$ cat src/rtl/des_pkg.sv
`default_nettype none
// +----------------------------------------------------------------------------+
// | Module : des_pkg                                                           |
// | Brief  : Shared DES widths, key-schedule shift mask and engine state type. |
// | Rev    : 1.0  initial release                                              |
// +----------------------------------------------------------------------------+
package des_pkg;
  localparam int BLOCK_W  = 64;
  localparam int KEY_W    = 56;
  localparam int HALF_W   = 32;
  localparam int CD_W     = 28;
  localparam int SUBKEY_W = 48;
  localparam int ROUNDS   = 16;

  // Bit n-1 set: round n rotates C/D by one place instead of two.
  localparam logic [15:0] ONE_SHIFT_MASK = 16'h8103;

  typedef enum logic [1:0] {
    IDLE = 2'd0,
    RUN  = 2'd1,
    DONE = 2'd2
  } state_t;

  function automatic logic [CD_W-1:0] rotl_cd(input logic [CD_W-1:0] v, input logic one);
    return one ? {v[CD_W-2:0], v[CD_W-1]} : {v[CD_W-3:0], v[CD_W-1:CD_W-2]};
  endfunction
endpackage
`default_nettype wire

$ cat src/rtl/des_perm.sv
`default_nettype none
// +----------------------------------------------------------------------------+
// | Module : expansion, s_function, p_post_sf, p_key2, p_initial, p_inverse    |
// | Brief  : DES fixed permutations and S-boxes; MSB of each bus = DES bit 1.  |
// | Rev    : 1.0  initial release                                              |
// +----------------------------------------------------------------------------+
module expansion import des_pkg::*; (
  input  logic [HALF_W-1:0]   i_r,
  output logic [SUBKEY_W-1:0] o_e
);
  localparam int TAB [0:47] = '{
    32,  1,  2,  3,  4,  5,  4,  5,  6,  7,  8,  9,
     8,  9, 10, 11, 12, 13, 12, 13, 14, 15, 16, 17,
    16, 17, 18, 19, 20, 21, 20, 21, 22, 23, 24, 25,
    24, 25, 26, 27, 28, 29, 28, 29, 30, 31, 32,  1};
  for (genvar i = 0; i < 48; i++) begin : g_bit
    assign o_e[47-i] = i_r[32-TAB[i]];
  end
endmodule

module s_function import des_pkg::*; (
  input  logic [SUBKEY_W-1:0] i_x,
  output logic [HALF_W-1:0]   o_s
);
  localparam int SBOX [0:7][0:63] = '{
    '{14, 4,13, 1, 2,15,11, 8, 3,10, 6,12, 5, 9, 0, 7,  0,15, 7, 4,14, 2,13, 1,10, 6,12,11, 9, 5, 3, 8,
       4, 1,14, 8,13, 6, 2,11,15,12, 9, 7, 3,10, 5, 0, 15,12, 8, 2, 4, 9, 1, 7, 5,11, 3,14,10, 0, 6,13},
    '{15, 1, 8,14, 6,11, 3, 4, 9, 7, 2,13,12, 0, 5,10,  3,13, 4, 7,15, 2, 8,14,12, 0, 1,10, 6, 9,11, 5,
       0,14, 7,11,10, 4,13, 1, 5, 8,12, 6, 9, 3, 2,15, 13, 8,10, 1, 3,15, 4, 2,11, 6, 7,12, 0, 5,14, 9},
    '{10, 0, 9,14, 6, 3,15, 5, 1,13,12, 7,11, 4, 2, 8, 13, 7, 0, 9, 3, 4, 6,10, 2, 8, 5,14,12,11,15, 1,
      13, 6, 4, 9, 8,15, 3, 0,11, 1, 2,12, 5,10,14, 7,  1,10,13, 0, 6, 9, 8, 7, 4,15,14, 3,11, 5, 2,12},
    '{ 7,13,14, 3, 0, 6, 9,10, 1, 2, 8, 5,11,12, 4,15, 13, 8,11, 5, 6,15, 0, 3, 4, 7, 2,12, 1,10,14, 9,
      10, 6, 9, 0,12,11, 7,13,15, 1, 3,14, 5, 2, 8, 4,  3,15, 0, 6,10, 1,13, 8, 9, 4, 5,11,12, 7, 2,14},
    '{ 2,12, 4, 1, 7,10,11, 6, 8, 5, 3,15,13, 0,14, 9, 14,11, 2,12, 4, 7,13, 1, 5, 0,15,10, 3, 9, 8, 6,
       4, 2, 1,11,10,13, 7, 8,15, 9,12, 5, 6, 3, 0,14, 11, 8,12, 7, 1,14, 2,13, 6,15, 0, 9,10, 4, 5, 3},
    '{12, 1,10,15, 9, 2, 6, 8, 0,13, 3, 4,14, 7, 5,11, 10,15, 4, 2, 7,12, 9, 5, 6, 1,13,14, 0,11, 3, 8,
       9,14,15, 5, 2, 8,12, 3, 7, 0, 4,10, 1,13,11, 6,  4, 3, 2,12, 9, 5,15,10,11,14, 1, 7, 6, 0, 8,13},
    '{ 4,11, 2,14,15, 0, 8,13, 3,12, 9, 7, 5,10, 6, 1, 13, 0,11, 7, 4, 9, 1,10,14, 3, 5,12, 2,15, 8, 6,
       1, 4,11,13,12, 3, 7,14,10,15, 6, 8, 0, 5, 9, 2,  6,11,13, 8, 1, 4,10, 7, 9, 5, 0,15,14, 2, 3,12},
    '{13, 2, 8, 4, 6,15,11, 1,10, 9, 3,14, 5, 0,12, 7,  1,15,13, 8,10, 3, 7, 4,12, 5, 6,11, 0,14, 9, 2,
       7,11, 4, 1, 9,12,14, 2, 0, 6,10,13,15, 3, 5, 8,  2, 1,14, 7, 4,10, 8,13,15,12, 9, 0, 3, 5, 6,11}};
  for (genvar j = 0; j < 8; j++) begin : g_box
    logic [5:0] w_six;
    assign w_six = i_x[47-6*j -: 6];
    // Row = outer bits {b1,b6}, column = inner bits b2..b5.
    assign o_s[31-4*j -: 4] = 4'(SBOX[j][{w_six[5], w_six[0], w_six[4:1]}]);
  end
endmodule

module p_post_sf import des_pkg::*; (
  input  logic [HALF_W-1:0] i_s,
  output logic [HALF_W-1:0] o_p
);
  localparam int TAB [0:31] = '{
    16,  7, 20, 21, 29, 12, 28, 17,  1, 15, 23, 26,  5, 18, 31, 10,
     2,  8, 24, 14, 32, 27,  3,  9, 19, 13, 30,  6, 22, 11,  4, 25};
  for (genvar i = 0; i < 32; i++) begin : g_bit
    assign o_p[31-i] = i_s[32-TAB[i]];
  end
endmodule

module p_key2 import des_pkg::*; (
  input  logic [KEY_W-1:0]    i_cd,
  output logic [SUBKEY_W-1:0] o_k
);
  localparam int TAB [0:47] = '{
    14, 17, 11, 24,  1,  5,  3, 28, 15,  6, 21, 10,
    23, 19, 12,  4, 26,  8, 16,  7, 27, 20, 13,  2,
    41, 52, 31, 37, 47, 55, 30, 40, 51, 45, 33, 48,
    44, 49, 39, 56, 34, 53, 46, 42, 50, 36, 29, 32};
  // PC-2 discards eight key bits by design.
  logic w_unused_bits;
  assign w_unused_bits = ^i_cd;
  for (genvar i = 0; i < 48; i++) begin : g_bit
    assign o_k[47-i] = i_cd[56-TAB[i]];
  end
endmodule

module p_initial import des_pkg::*; (
  input  logic [BLOCK_W-1:0] i_x,
  output logic [BLOCK_W-1:0] o_y
);
  localparam int TAB [0:63] = '{
    58, 50, 42, 34, 26, 18, 10,  2, 60, 52, 44, 36, 28, 20, 12,  4,
    62, 54, 46, 38, 30, 22, 14,  6, 64, 56, 48, 40, 32, 24, 16,  8,
    57, 49, 41, 33, 25, 17,  9,  1, 59, 51, 43, 35, 27, 19, 11,  3,
    61, 53, 45, 37, 29, 21, 13,  5, 63, 55, 47, 39, 31, 23, 15,  7};
  for (genvar i = 0; i < 64; i++) begin : g_bit
    assign o_y[63-i] = i_x[64-TAB[i]];
  end
endmodule

module p_inverse import des_pkg::*; (
  input  logic [BLOCK_W-1:0] i_x,
  output logic [BLOCK_W-1:0] o_y
);
  localparam int TAB [0:63] = '{
    40,  8, 48, 16, 56, 24, 64, 32, 39,  7, 47, 15, 55, 23, 63, 31,
    38,  6, 46, 14, 54, 22, 62, 30, 37,  5, 45, 13, 53, 21, 61, 29,
    36,  4, 44, 12, 52, 20, 60, 28, 35,  3, 43, 11, 51, 19, 59, 27,
    34,  2, 42, 10, 50, 18, 58, 26, 33,  1, 41,  9, 49, 17, 57, 25};
  for (genvar i = 0; i < 64; i++) begin : g_bit
    assign o_y[63-i] = i_x[64-TAB[i]];
  end
endmodule
`default_nettype wire

$ cat src/rtl/des_round.sv
`default_nettype none
// +----------------------------------------------------------------------------+
// | Module : des_round                                                         |
// | Brief  : One combinational DES Feistel round including the C/D rotation.   |
// | Rev    : 1.0  initial release                                              |
// +----------------------------------------------------------------------------+
module des_round import des_pkg::*; (
  input  logic [3:0]        i_round,
  input  logic [HALF_W-1:0] i_l,
  input  logic [HALF_W-1:0] i_r,
  input  logic [CD_W-1:0]   i_c,
  input  logic [CD_W-1:0]   i_d,
  output logic [HALF_W-1:0] o_l,
  output logic [HALF_W-1:0] o_r,
  output logic [CD_W-1:0]   o_c,
  output logic [CD_W-1:0]   o_d
);
  logic                w_one_shift;
  logic [SUBKEY_W-1:0] w_exp;
  logic [SUBKEY_W-1:0] w_subkey;
  logic [HALF_W-1:0]   w_sbox;
  logic [HALF_W-1:0]   w_f;

  // The subkey for round n is taken after that round's rotation.
  assign w_one_shift = ONE_SHIFT_MASK[i_round];
  assign o_c         = rotl_cd(i_c, w_one_shift);
  assign o_d         = rotl_cd(i_d, w_one_shift);

  expansion  u_exp  (.i_r(i_r),          .o_e(w_exp));
  p_key2     u_pc2  (.i_cd({o_c, o_d}),  .o_k(w_subkey));
  s_function u_sbox (.i_x(w_exp ^ w_subkey), .o_s(w_sbox));
  p_post_sf  u_perm (.i_s(w_sbox),       .o_p(w_f));

  assign o_l = i_r;
  assign o_r = i_l ^ w_f;
endmodule
`default_nettype wire

$ cat src/rtl/des_encrypt_iter.sv
`default_nettype none
// +----------------------------------------------------------------------------+
// | Module : des_encrypt_iter                                                  |
// | Brief  : Iterative DES encryptor, UNROLL rounds per clock, valid/ready.    |
// |          Define DES_ENC_CBC_EN to add the CBC chain (iv_load / iv ports).   |
// | Rev    : 1.0  initial release                                              |
// +----------------------------------------------------------------------------+
module des_encrypt_iter import des_pkg::*; #(
  parameter int UNROLL = 1
) (
  input  logic                clk,
  input  logic                rst,
  input  logic                in_valid,
  output logic                in_ready,
  input  logic [BLOCK_W-1:0]  plaintext,
  input  logic [KEY_W-1:0]    key,
`ifdef DES_ENC_CBC_EN
  input  logic                iv_load,
  input  logic [BLOCK_W-1:0]  iv,
`endif
  output logic                out_valid,
  input  logic                out_ready,
  output logic [BLOCK_W-1:0]  ciphertext
);
  if (UNROLL != 1 && UNROLL != 2 && UNROLL != 4) begin : g_bad_unroll
    $error("des_encrypt_iter: UNROLL must be 1, 2 or 4");
  end

  localparam logic [3:0] STEP     = 4'(UNROLL);
  localparam logic [3:0] LAST_CNT = 4'(ROUNDS - UNROLL);

  state_t              state_q, state_d;
  logic [3:0]          cnt_q, cnt_d;
  logic [HALF_W-1:0]   l_q, l_d, r_q, r_d;
  logic [CD_W-1:0]     c_q, c_d, d_q, d_d;
  logic [BLOCK_W-1:0]  ct_q, ct_d;
  logic                out_valid_q, out_valid_d;
  logic                in_ready_q, in_ready_d;

  logic                accept;
  logic [BLOCK_W-1:0]  block_in;
  logic [BLOCK_W-1:0]  ip_out;
  logic [BLOCK_W-1:0]  fp_out;
  logic [UNROLL:0][HALF_W-1:0] l_w, r_w;
  logic [UNROLL:0][CD_W-1:0]   c_w, d_w;

  assign accept = in_valid && in_ready_q;

`ifdef DES_ENC_CBC_EN
  logic [BLOCK_W-1:0] chain_q, chain_d;

  // An iv_load coinciding with the accept chains this block off the new iv.
  assign block_in = plaintext ^ (iv_load ? iv : chain_q);

  always_comb begin
    chain_d = chain_q;
    if (state_q == IDLE && iv_load) chain_d = iv;
    if (state_q == DONE && out_ready) chain_d = ct_q;
  end

  always_ff @(posedge clk) begin
    if (rst) chain_q <= '0;
    else     chain_q <= chain_d;
  end
`else
  assign block_in = plaintext;
`endif

  p_initial u_ip (.i_x(block_in), .o_y(ip_out));

  assign l_w[0] = l_q;
  assign r_w[0] = r_q;
  assign c_w[0] = c_q;
  assign d_w[0] = d_q;

  for (genvar k = 0; k < UNROLL; k++) begin : g_round
    des_round u_round (
      .i_round(cnt_q + 4'(k)),
      .i_l(l_w[k]), .i_r(r_w[k]), .i_c(c_w[k]), .i_d(d_w[k]),
      .o_l(l_w[k+1]), .o_r(r_w[k+1]), .o_c(c_w[k+1]), .o_d(d_w[k+1])
    );
  end

  // Halves are swapped before the final permutation.
  p_inverse u_fp (.i_x({r_w[UNROLL], l_w[UNROLL]}), .o_y(fp_out));

  always_comb begin
    state_d     = state_q;
    cnt_d       = cnt_q;
    l_d         = l_q;
    r_d         = r_q;
    c_d         = c_q;
    d_d         = d_q;
    ct_d        = ct_q;
    out_valid_d = out_valid_q;
    unique case (state_q)
      IDLE: begin
        if (accept) begin
          l_d     = ip_out[63:32];
          r_d     = ip_out[31:0];
          c_d     = key[55:28];
          d_d     = key[27:0];
          cnt_d   = '0;
          state_d = RUN;
        end
      end
      RUN: begin
        l_d = l_w[UNROLL];
        r_d = r_w[UNROLL];
        c_d = c_w[UNROLL];
        d_d = d_w[UNROLL];
        if (cnt_q == LAST_CNT) begin
          ct_d        = fp_out;
          out_valid_d = 1'b1;
          cnt_d       = '0;
          state_d     = DONE;
        end else begin
          cnt_d = cnt_q + STEP;
        end
      end
      DONE: begin
        if (out_ready) begin
          out_valid_d = 1'b0;
          state_d     = IDLE;
        end
      end
      default: state_d = IDLE;
    endcase
    in_ready_d = (state_d == IDLE);
  end

  always_ff @(posedge clk) begin
    if (rst) begin
      state_q     <= IDLE;
      cnt_q       <= '0;
      l_q         <= '0;
      r_q         <= '0;
      c_q         <= '0;
      d_q         <= '0;
      ct_q        <= '0;
      out_valid_q <= 1'b0;
      in_ready_q  <= 1'b0;
    end else begin
      state_q     <= state_d;
      cnt_q       <= cnt_d;
      l_q         <= l_d;
      r_q         <= r_d;
      c_q         <= c_d;
      d_q         <= d_d;
      ct_q        <= ct_d;
      out_valid_q <= out_valid_d;
      in_ready_q  <= in_ready_d;
    end
  end

  assign in_ready   = in_ready_q;
  assign out_valid  = out_valid_q;
  assign ciphertext = ct_q;
endmodule
`default_nettype wire

$ cat config.mk
export PLATFORM = ihp-sg13g2
export DESIGN_NAME = des_encrypt_iter
export DESIGN_NICKNAME = d
export VERILOG_FILES = /design/src/rtl/des_pkg.sv /design/src/rtl/des_perm.sv /design/src/rtl/des_round.sv /design/src/rtl/des_encrypt_iter.sv
export SDC_FILE = /design/constraint.sdc
export NUM_CORES = 1
export LEC_CHECK = 0
export ABC_CLOCK_PERIOD_IN_PS = 4980
export BUFFER_PORTS_ARGS = -buffer_cell sg13g2_buf_2
export CORE_UTILIZATION = 55
export CTS_BUF_LIST = sg13g2_buf_2 sg13g2_buf_4 sg13g2_buf_8
export CTS_CLUSTER_DIAMETER = 60
export CTS_CLUSTER_SIZE = 7
export DETAILED_ROUTE_END_ITERATION = 7
export MAX_ROUTING_LAYER = Metal4
export PLACE_DENSITY_LB_ADDON = 0.12
export SETUP_SLACK_MARGIN = 0.2
export SLEW_MARGIN = 20
export SYNTH_ARGS = -nofsm -noshare
export SYNTH_HDL_FRONTEND = slang
export SYNTH_HIERARCHICAL = 1
export SYNTH_SLANG_ARGS = --single-unit
$ cat constraint.sdc
create_clock -name clk -period 4.98 [get_ports clk]
set_input_delay 1.494 -clock clk [delete_from_list [all_inputs] [get_ports clk]]
set_output_delay 1.494 -clock clk [all_outputs]
set_load 0.03 [all_outputs]
==> flow_metrics.env, run 1 <==
export IMPL_placedInstanceArea_mm2=0.0356
export IMPL_ys_flop_type="dfrbpq_1"
export IMPL_drv_fanout=1
export IMPL_drt_initial_drc_count=1166
export IMPL_max_cap_violations=0
export IMPL_nets=3031
export IMPL_tightest_slew_ns=0.526
export IMPL_root_buffer="buf_8"
export IMPL_slowest_stage="xor2_1"
export IMPL_p_seq_share_pct=40.4
export IMPL_grt_max_degree=17
export IMPL_start_util_pct=56.0
export IMPL_fin_crit_ns=3.77
export IMPL_fp_row_count=67
export IMPL_antenna_found_initial=0
export IMPL_finalCritPeriodShare_pct=75.7
export IMPL_ys_types=40
export IMPL_wl_metal2_um=37700
export IMPL_route_metal3_wl_um=39000
export IMPL_whs_ns=0.327
export IMPL_cts_resized_gates=0
export IMPL_violations="fanout limit"
export IMPL_post_place_ws_ns=1.32
export IMPL_totalPowerFinal_w=0.00574
export IMPL_io_pins=190
export IMPL_syn_area_per_cell_um2=13.4
export IMPL_ff2ff_path_depth=19
export IMPL_final_cell_area_mm2=0.0368
export IMPL_finalWirelength_um=79600
export IMPL_maxSlewViolCount=0
export IMPL_hold_viol=0
export IMPL_drive_gt1_share_pct=9.47
export IMPL_ctsHoldBuffers=0
export IMPL_num_antenna_cells=0
export IMPL_clock_sinks=192
export IMPL_end_kind="register"
export IMPL_start_kind="register"
export IMPL_sw_frac_of_total_pct=32.3
export IMPL_clk_pin_slew_ns=0.03
export IMPL_intPower_w=0.00388
export IMPL_cts_buffer_depth=3
export IMPL_place_congestion=0.644
export IMPL_yosysSeqAreaShare_pct=25.9
export IMPL_grt_overflow_total=0
export IMPL_drt_pass1_iter_count=5
export IMPL_slew_headroom_pct=79.0
export IMPL_antenna_left=0
export IMPL_slowest_delay_ns=0.37
export IMPL_die_width_um=292
export IMPL_hold_path_cell_count=2
export IMPL_rsz0062_at_grt="no"
export IMPL_p_comb_share_pct=38.8
export IMPL_tritoncts="done"
export IMPL_setup_viol=0
export IMPL_cts_setup_buffers=0
export IMPL_grt_pass1_vias=18400
export IMPL_vias=17900
export IMPL_tap_cells=0
export IMPL_ys_seq_elements=192
export IMPL_worst_path_most_repeated_cell="buf_1"
export IMPL_fmax_mhz=265
export IMPL_die_height_um=292
export IMPL_cp_arrival_ns=3.95
export IMPL_wl_per_cell_um=27.4
export IMPL_die_area_mm2=0.0853
export IMPL_postLayoutSetupSlackWorst_ns=1.21
export IMPL_worst_setup_path_type="register to register"
export IMPL_wl_metal4_um=2910
export IMPL_yosysWarnings=10
export IMPL_io_buffers=189
export IMPL_hpwl_um=65000
export IMPL_cp_max_fo=8
export IMPL_peakVddDrop_mv=3.75
export IMPL_area_delta_synth_final_pct=1.21
export IMPL_h_tree_depth=5
export IMPL_skew_ns=0.00837
export IMPL_required_ns=5.16
export IMPL_clk_latency_ns=0.32
export IMPL_netlist_instances=2708
export IMPL_numCtsBuffers=49
export IMPL_crit_chain="and2_1 > buf_1 > buf_1 > buf_1 > buf_1 > buf_1 > mux2_1 > a221oi_1 > xor2_1 > buf_1 > xnor2_1 > nor2_1 > a221oi_1 > o21ai_1 > a221oi_1 > xor2_1 > inv_1 > mux2_1 > a221oi_1"
export IMPL_core_area_mm2=0.0649
export IMPL_status="finished, violations left"
export IMPL_min_path_type="register to register"
export IMPL_switchingPower_w=0.00185
export IMPL_vias_per_cell=6.16
export IMPL_clkPwrFrac_pct=20.8
export IMPL_track_usage_pct=16.8
export IMPL_p_leak_nw=1910
export IMPL_p_per_area_mw_per_mm2=156
export IMPL_setup_tns_ns=0
export IMPL_syn_cell_area_mm2=0.0363
export IMPL_drc=0
export IMPL_grt_pass1_wl_um=124000
==> cell type report <==
class	count	area [µm²]
repair buffers	485	3870
multi-input cells	1647	19100
clock buffers	49	1160
flip-flops and latches	192	9410
fillers	3788	28200
tie cells	192	1390
inverters	340	1870
==> state kept, by name (all words and copies together) (netlist names) <==
| name | cells |
|---|---|
| state_q | 2 |
| cnt_q | 4 |
| r_q | 32 |
| ciphertext | 64 |
| in_ready | 1 |
| out_valid | 1 |
| d_q | 28 |
| c_q | 28 |
| l_q | 32 |
==> power by group through the flow <==
stage,clock network (W),logic [W],registers (W)
5_1_grt,0.00128,0.00246,0.00233
4_1_cts,0.00120,0.00219,0.00232
3_3_place_gp,0,0.00215,0.00234
3_5_place_dp,0,0.00218,0.00234
6_report,0.00119,0.00223,0.00232
2_1_floorplan,0,0.00215,0.00228
==> Yosys cell counts, types with 29 or more instances <==
| cell | n | share of area [%] |
|---|---|---|
| buf_8 | 60 | 3.9 |
| xor2_1 | 89 | 3.6 |
| o21ai_1 | 112 | 2.8 |
| buf_1 | 352 | 7.0 |
| a221oi_1 | 216 | 8.6 |
| and2_1 | 29 | 0.72 |
| dfrbpq_1 | 192 | 26 |
| nor2b_1 | 226 | 5.6 |
| buf_2 | 54 | 1.3 |
| a21oi_1 | 74 | 1.8 |
| nand2b_1 | 52 | 1.3 |
| mux2_1 | 262 | 13 |
| nor2_1 | 205 | 4.1 |
| buf_4 | 42 | 1.7 |
| a22oi_1 | 43 | 1.3 |
| nand2_1 | 58 | 1.2 |
| nor3_1 | 85 | 2.1 |
| nand3_1 | 51 | 1.3 |
| inv_1 | 330 | 4.9 |
==> cells in the final DEF, fill, tap and decap left out, types with 4 or more instances in the layout <==
cell type,synthesis,routed
a21o_1,26,26
a21oi_1,74,74
a221oi_1,216,216
a22oi_1,43,43
and2_1,29,29
and3_1,4,4
buf_1,352,293
buf_2,54,191
buf_8,60,49
dfrbpq_1,192,192
inv_1,330,330
inv_2,9,9
mux2_1,262,262
nand2_1,58,58
nand2b_1,52,52
nand2b_2,6,6
nand3_1,51,51
nand3b_1,18,18
nand4_1,15,15
nor2_1,205,205
nor2_2,4,4
nor2b_1,226,226
nor2b_2,9,9
nor3_1,85,85
o21ai_1,112,112
or2_1,20,20
or3_1,5,5
or4_1,5,5
tiehi,1,192
xnor2_1,25,25
xor2_1,89,89
==> cells by family (layout without fill, tap and decap cells) <==
group | after synthesis | in the layout | synth area share, %
flops | 192 | 192 | 25.9
other cells | 1 | 192 | 0.0200
buf+inv | 868 | 874 | 21.6
mux | 262 | 262 | 13.1
compound gates | 472 | 472 | 15.5
simple gates | 799 | 799 | 19.3
xor+xnor | 114 | 114 | 4.56
==> worst max-delay path: cells and delay by family (launching register included) <==
family,cells,cell delay [ns]
AOI/OAI and AO/OA,5,0.89
xor gates and xnor gates,3,0.68
buffers and inverters,7,1.28
DFF,1,0.22
muxes,2,0.32
and+or+nand+nor,2,0.25
==> per-layer routing <==
metal   up-vias  share of wire, %  GRT usage, %
Metal1     9157                 -             -
Metal2     8215                47          27.5
Metal3      532                49          21.2
Metal4        0               3.7         0.512
Metal5        -                 0             -
==> worst paths after layout <==
kind                                start         to  slack [ns]
worst max-delay path             cnt_q[3]    r_q[24]        1.21
worst min-delay path            out_valid  out_valid        0.33
worst max register to register   cnt_q[3]    r_q[24]        1.21
worst min register to register  out_valid  out_valid        0.33
==> stage by stage <==
stage | utilization, % | cells
2_1_floorplan | - | 2899
3_3_place_gp | 54.9 | 2856
6_report | 56.6 | 2905
3_5_place_dp | 54.9 | 2856
4_1_cts | 56.6 | 2905
5_1_grt | 56.6 | 2905
Note: power is estimated with default switching activity, not from simulation.
==> run 2: changes to the inputs <==
--- a/config.mk
+++ b/config.mk
@@ -5,7 +5,7 @@
 export SDC_FILE = /design/constraint.sdc
 export NUM_CORES = 1
 export LEC_CHECK = 0
-export ABC_CLOCK_PERIOD_IN_PS = 4980
+export ABC_CLOCK_PERIOD_IN_PS = 3200
 export BUFFER_PORTS_ARGS = -buffer_cell sg13g2_buf_2
 export CORE_UTILIZATION = 55
 export CTS_BUF_LIST = sg13g2_buf_2 sg13g2_buf_4 sg13g2_buf_8
==> constraint.sdc (replaced) <==
create_clock -name clk -period 3.2 [get_ports clk]
set_input_delay 0.96 -clock clk [delete_from_list [all_inputs] [get_ports clk]]
set_output_delay 0.96 -clock clk [all_outputs]
set_load 0.03 [all_outputs]
==> run 2 against run 1 <==
Net effect:
- the run still ends with fanout limit unresolved
- routed wire length is 4.8% higher
- combinational power up 71%
- critical endpoint is now r_q[8]
- clock power up 57%
- design area rose by 4.7%
- register-to-register slack worse by 0.88 ns
- highest routed layer unchanged
- core utilization increased by 2.7 points
- sequential share of layout area fell by 1.1 points
- critical path type unchanged
- count of clock-buffer cells in the layout did not move
- first-iteration DRC count grew 17%
==> flow_metrics.env, run 2 (synthesized netlist as in run 1, its figures left out) <==
export IMPL_final_cell_mix="buf_1 (381), inv_1 (329), buf_2 (270)"
export IMPL_clock_sinks=192
export IMPL_end_kind="register"
export IMPL_finalCritPeriodShare_pct=89.7
export IMPL_crit_chain="and2_2 > buf_2 > buf_2 > buf_2 > mux2_1 > a221oi_1 > xor2_1 > buf_2 > buf_8 > nand2_1 > a22oi_1 > nand3_1 > mux2_1 > a221oi_1 > xor2_1 > inv_1 > mux2_1 > a221oi_1"
export IMPL_peakVddDrop_mv=4.14
export IMPL_worst_path_most_repeated_cell="buf_2"
export IMPL_cp_arrival_ns=3.05
export IMPL_slowest_delay_ns=0.27
export IMPL_h_tree_depth=5
export IMPL_worst_setup_path_type="register to register"
export IMPL_skew_ns=0.0167
export IMPL_drv_fanout=1
export IMPL_clk_latency_ns=0.33
export IMPL_final_common_cell="buf_1"
export IMPL_metal3_usage_pct=21.9
export IMPL_place_congestion=0.681
export IMPL_drc=0
export IMPL_p_leak_nw=1830
export IMPL_finalWirelength_um=83400
export IMPL_drt_pass1_iter_count=5
export IMPL_io_pins=190
export IMPL_drt_initial_drc_count=1359
export IMPL_final_util_pct=59.3
export IMPL_maxSlewViolCount=0
export IMPL_tritoncts="done"
export IMPL_root_buffer="buf_8"
export IMPL_nets=3217
export IMPL_placedInstanceArea_mm2=0.0365
export IMPL_setup_viol=0
export IMPL_die_area_mm2=0.0853
export IMPL_final_cell_area_mm2=0.0385
export IMPL_antenna_left=0
export IMPL_tightest_slew_ns=0.690
export IMPL_required_ns=3.38
export IMPL_io_buffers=189
export IMPL_start_kind="register"
export IMPL_grt_max_degree=17
export IMPL_grt_pass1_vias=18800
export IMPL_wl_per_cell_um=27.0
export IMPL_min_path_type="register to register"
export IMPL_core_area_mm2=0.0649
export IMPL_violations="fanout limit"
export IMPL_grt_busiest_layer="Metal2"
export IMPL_hpwl_um=66800
export IMPL_slowest_stage="a221oi_1"
export IMPL_numCtsBuffers=49
export IMPL_min_from="out_valid"
export IMPL_vias=18800
export IMPL_tap_cells=0
export IMPL_crit_family="compound AO/OA/AOI/OAI gates"
export IMPL_hold_viol=0
export IMPL_die_width_um=292
export IMPL_p_per_area_mw_per_mm2=241
export IMPL_status="finished, violations left"
export IMPL_area_delta_synth_final_pct=5.99
export IMPL_slew_headroom_pct=72.5
export IMPL_grt_overflow_total=0
export IMPL_largest_reg_flops=64
export IMPL_grtUsagemetal2_pct=28.4
export IMPL_worstPathBufferInverterCount=6
export IMPL_rsz0062_at_grt="yes"
export IMPL_grt_use_metal4_pct=0.181
export IMPL_r2r_start="cnt_q[3]"
export IMPL_fp_row_count=67
export IMPL_num_antenna_cells=0
export IMPL_vias_per_cell=6.08
export IMPL_die_height_um=292
export IMPL_max_cap_violations=0
export IMPL_antenna_found_initial=0
export IMPL_start_util_pct=56.0
export IMPL_whs_ns=0.314
export IMPL_fmax_mhz=348
export IMPL_track_usage_pct=17.2
export IMPL_cp_max_fo=8
export IMPL_nFillCells=3665
export IMPL_grt_pass1_wl_um=127000
export IMPL_cts_buffer_depth=3
export IMPL_drive_gt1_share_pct=12.3
export IMPL_setup_tns_ns=0
export IMPL_fin_crit_ns=2.87
export IMPL_clk_pin_slew_ns=0.03
export IMPL_startpoint="cnt_q[3]"
[run 2: cell types whose count changed in the layout (fill, tap and decap cells not counted)]
| cell | before | now |
|---|---|---|
| buf_1 | 293 | 381 |
| buf_8 | 49 | 59 |
| nand2b_2 | 6 | 7 |
| dfrbpq_2 | 0 | 2 |
| buf_4 | 1 | 10 |
| inv_2 | 9 | 10 |
| and2_1 | 29 | 28 |
| or2_2 | 1 | 2 |
| inv_1 | 330 | 329 |
| nand2b_1 | 52 | 51 |
| or2_1 | 20 | 19 |
| buf_2 | 191 | 270 |
| and2_2 | 0 | 1 |
| dfrbpq_1 | 192 | 190 |
[run 2: worst paths after layout]
check | endpoint | slack (ns) | cells past startpoint
hold reg to reg | out_valid | 0.31 | 2
setup / recovery | r_q[8] | 0.33 | 18
setup reg to reg | r_q[8] | 0.33 | 18
hold / removal | out_valid | 0.31 | 2
[run 2: through the flow]
stage	worst slack [ns]	total power [W]	std cells
floorplan	0.778	0.00690	2899
global placement	0.149	0.00714	2945
detailed placement	0.109	0.00721	2945
CTS	0.203	0.00912	3019
global route	0.129	0.00979	3091
finish	0.328	0.00930	3091
[run 2: per-layer routing]
layer   wire length (µm)  share of wire [%]
Metal5                 0                  0
Metal4              3590                4.3
Metal3             40500                 49
Metal2             39300                 47
[run 2: worst min-delay path, cell delays in order, from the launching register on]
cell	delay [ns]
dfrbpq_1	0.18
o21ai_1	0.04
a21oi_1	0.05
[run 2: timing repair]
action                     in CTS  in global routing
setup buffers                  25                 72
pin swaps                      12                 47
resized for setup               1                 30
setup endpoints to repair      16                 59
hold buffers                    0                  0
[run 2: power by group]
group	internal, W	total, W	switching (W)
logic	0.00169	0.00382	0.00213
registers	0.00346	0.00361	0.000150
clock network	0.00112	0.00187	0.000746
[run 2: final cells by class]
cell class	count	area (µm²)	area share, %
clock buffers	49	1160	3.00
inverters	340	1870	4.87
multi-input cells	1647	19100	49.5
flip-flops and latches	192	9410	24.4
tie cells	192	1390	3.62
repair buffers	671	5600	14.5
==> run 3: changes to the inputs <==
==> constraint.sdc (replaced) <==
create_clock -name clk -period 3.2 [get_ports clk]
set_input_delay 0.8 -clock clk [delete_from_list [all_inputs] [get_ports clk]]
set_output_delay 0.8 -clock clk [all_outputs]
set_load 0.03 [all_outputs]
==> run 3 against run 2 <==
Net effect:
- the flow still finishes with violations (fanout limit)
- maximum frequency is 0.33% lower
- power is 0.41% lower
- sequential power hardly changed
- global-route usage is 0.32 points lower
- sequential share of layout area hardly changed
- count of clock-buffer cells in the layout stayed put
- critical path depth is 1 lower
- design area is 0.19% lower
- setup slack worse by 0.0096 ns
- routed wire length is 1.6% lower
- worst hold slack better by 0.016 ns
- sequential cell count stayed put
==> flow_metrics.env, run 3 (synthesized netlist as in run 1, its figures left out) <==
export IMPL_switchingPower_w=0.00300
export IMPL_io_pins=190
export IMPL_ctsHoldBuffers=0
export IMPL_final_cell_mix="buf_1 (394), inv_1 (330), buf_2 (272)"
export IMPL_hpwl_um=66000
export IMPL_antenna_left=0
export IMPL_min_path_type="register to register"
export IMPL_grt_max_degree=17
export IMPL_sw_frac_of_total_pct=32.5
export IMPL_multi_input_area_mm2=0.0191
export IMPL_vias=18700
export IMPL_drive_gt1_share_pct=11.9
export IMPL_nFillCells=3690
export IMPL_final_cell_area_mm2=0.0384
export IMPL_rsz0062_at_grt="yes"
export IMPL_drc=0
export IMPL_largest_reg_flops=64
export IMPL_tap_cells=0
export IMPL_die_width_um=292
export IMPL_core_area_mm2=0.0649
export IMPL_drv_fanout=1
export IMPL_intPower_w=0.00625
export IMPL_fmax_mhz=347
export IMPL_clk_latency_ns=0.33
export IMPL_tritoncts="done"
export IMPL_tightest_slew_ns=0.517
export IMPL_postLayoutSetupSlackWorst_ns=0.319
export IMPL_h_tree_depth=5
export IMPL_p_comb_share_pct=40.8
export IMPL_setup_tns_ns=0
export IMPL_antenna_found_initial=0
export IMPL_required_ns=3.37
export IMPL_nets=3224
export IMPL_maxSlewViolCount=0
export IMPL_grt_overflow_total=0
export IMPL_vias_per_cell=6.03
export IMPL_hold_viol=0
export IMPL_totalPowerFinal_w=0.00926
export IMPL_violations="fanout limit"
export IMPL_p_per_area_mw_per_mm2=241
export IMPL_max_cap_violations=0
export IMPL_start_util_pct=56.0
export IMPL_grt_pass1_vias=18700
export IMPL_die_area_mm2=0.0853
export IMPL_p_seq_share_pct=39.0
export IMPL_regArea_mm2=0.00941
export IMPL_wl_per_cell_um=26.5
export IMPL_clk_pin_slew_ns=0.03
export IMPL_finalWirelength_um=82100
export IMPL_area_delta_synth_final_pct=5.78
export IMPL_p_leak_nw=1830
export IMPL_place_congestion=0.681
export IMPL_io_buffers=189
export IMPL_grt_pass1_wl_um=124000
export IMPL_cp_max_fo=6
export IMPL_rrSetupSlack_ns=0.32
export IMPL_cp_arrival_ns=3.05
export IMPL_root_buffer="buf_8"
export IMPL_post_place_ws_ns=0.113
export IMPL_fp_row_count=67
export IMPL_clkPwrFrac_pct=20.2
export IMPL_clock_sinks=192
export IMPL_drt_pass1_iter_count=5
export IMPL_slew_headroom_pct=79.4
export IMPL_numCtsBuffers=49
export IMPL_placedInstanceArea_mm2=0.0363
export IMPL_start_kind="register"
export IMPL_worst_setup_path_type="register to register"
export IMPL_track_usage_pct=16.9
export IMPL_num_antenna_cells=0
export IMPL_finalCritPeriodShare_pct=90.0
export IMPL_die_height_um=292
export IMPL_peakVddDrop_mv=19.1
export IMPL_end_kind="register"
export IMPL_status="finished, violations left"
export IMPL_skew_ns=0.0111
export IMPL_fin_crit_ns=2.88
export IMPL_setup_viol=0
export IMPL_drt_initial_drc_count=1370
export IMPL_final_common_cell="buf_1"
export IMPL_cts_buffer_depth=3
==> run 3: cell type report <==
| cell class | count | area share [%] |
|---|---|---|
| Clock buffer | 49 | 3.01 |
| Inverter | 340 | 4.87 |
| Multi-Input combinational cell | 1647 | 49.6 |
| Sequential cell | 192 | 24.5 |
| Tie cell | 192 | 3.63 |
| Timing Repair Buffer | 678 | 14.4 |
==> run 3: worst max-delay path: stages (launching register included) <==
cell and delay, ns:
dfrbpq_2 0.21, and2_2 0.12, buf_4 0.11, buf_2 0.10, buf_1 0.11, mux2_1 0.17
a221oi_1 0.33, xor2_1 0.27, buf_1 0.18, nor2_1 0.06, a22oi_1 0.09, o21ai_1 0.07
or2_1 0.11, a221oi_1 0.23, xor2_1 0.19, inv_1 0.08, mux2_1 0.12, a221oi_1 0.16
==> run 3: final timing paths <==
kind | depth (start not counted) | from | to
setup / recovery | 17 | cnt_q[3] | r_q[28]
hold reg to reg | 2 | out_valid | out_valid
setup reg to reg | 17 | cnt_q[3] | r_q[28]
hold / removal | 2 | out_valid | out_valid
==> run 3: what timing repair did <==
action | 4_1_cts | 5_1_grt
setup buffers | 22 | 87
gates resized for setup | 1 | 27
pin swaps | 11 | 52
endpoints found under the setup margin | 14 | 64
==> run 3: through the flow <==
stage	cells	utilization (%)	hold WS, ns
6_report	3098	59.2	0.330
5_1_grt	3098	59.2	0.359
2_1_floorplan	2899	-	0.320
3_5_place_dp	2940	56.0	0.323
3_3_place_gp	2940	56.0	0.304
4_1_cts	3011	58.0	0.330
==> run 3: power by group through the flow <==
stage / logic [W] / registers (W) / clock network (W)
3_3_place_gp: 0.00345 / 0.00364 / 0
5_1_grt: 0.00414 / 0.00363 / 0.00200
3_5_place_dp: 0.00352 / 0.00364 / 0
6_report: 0.00378 / 0.00361 / 0.00187
2_1_floorplan: 0.00335 / 0.00355 / 0
4_1_cts: 0.00356 / 0.00361 / 0.00189
==> run 3: layer usage <==
layer   global-route usage (%)  routed length [µm]
Metal2                    28.0               38700
Metal3                    21.4               39700
Metal4                   0.221                3640
Metal5                       -                   0
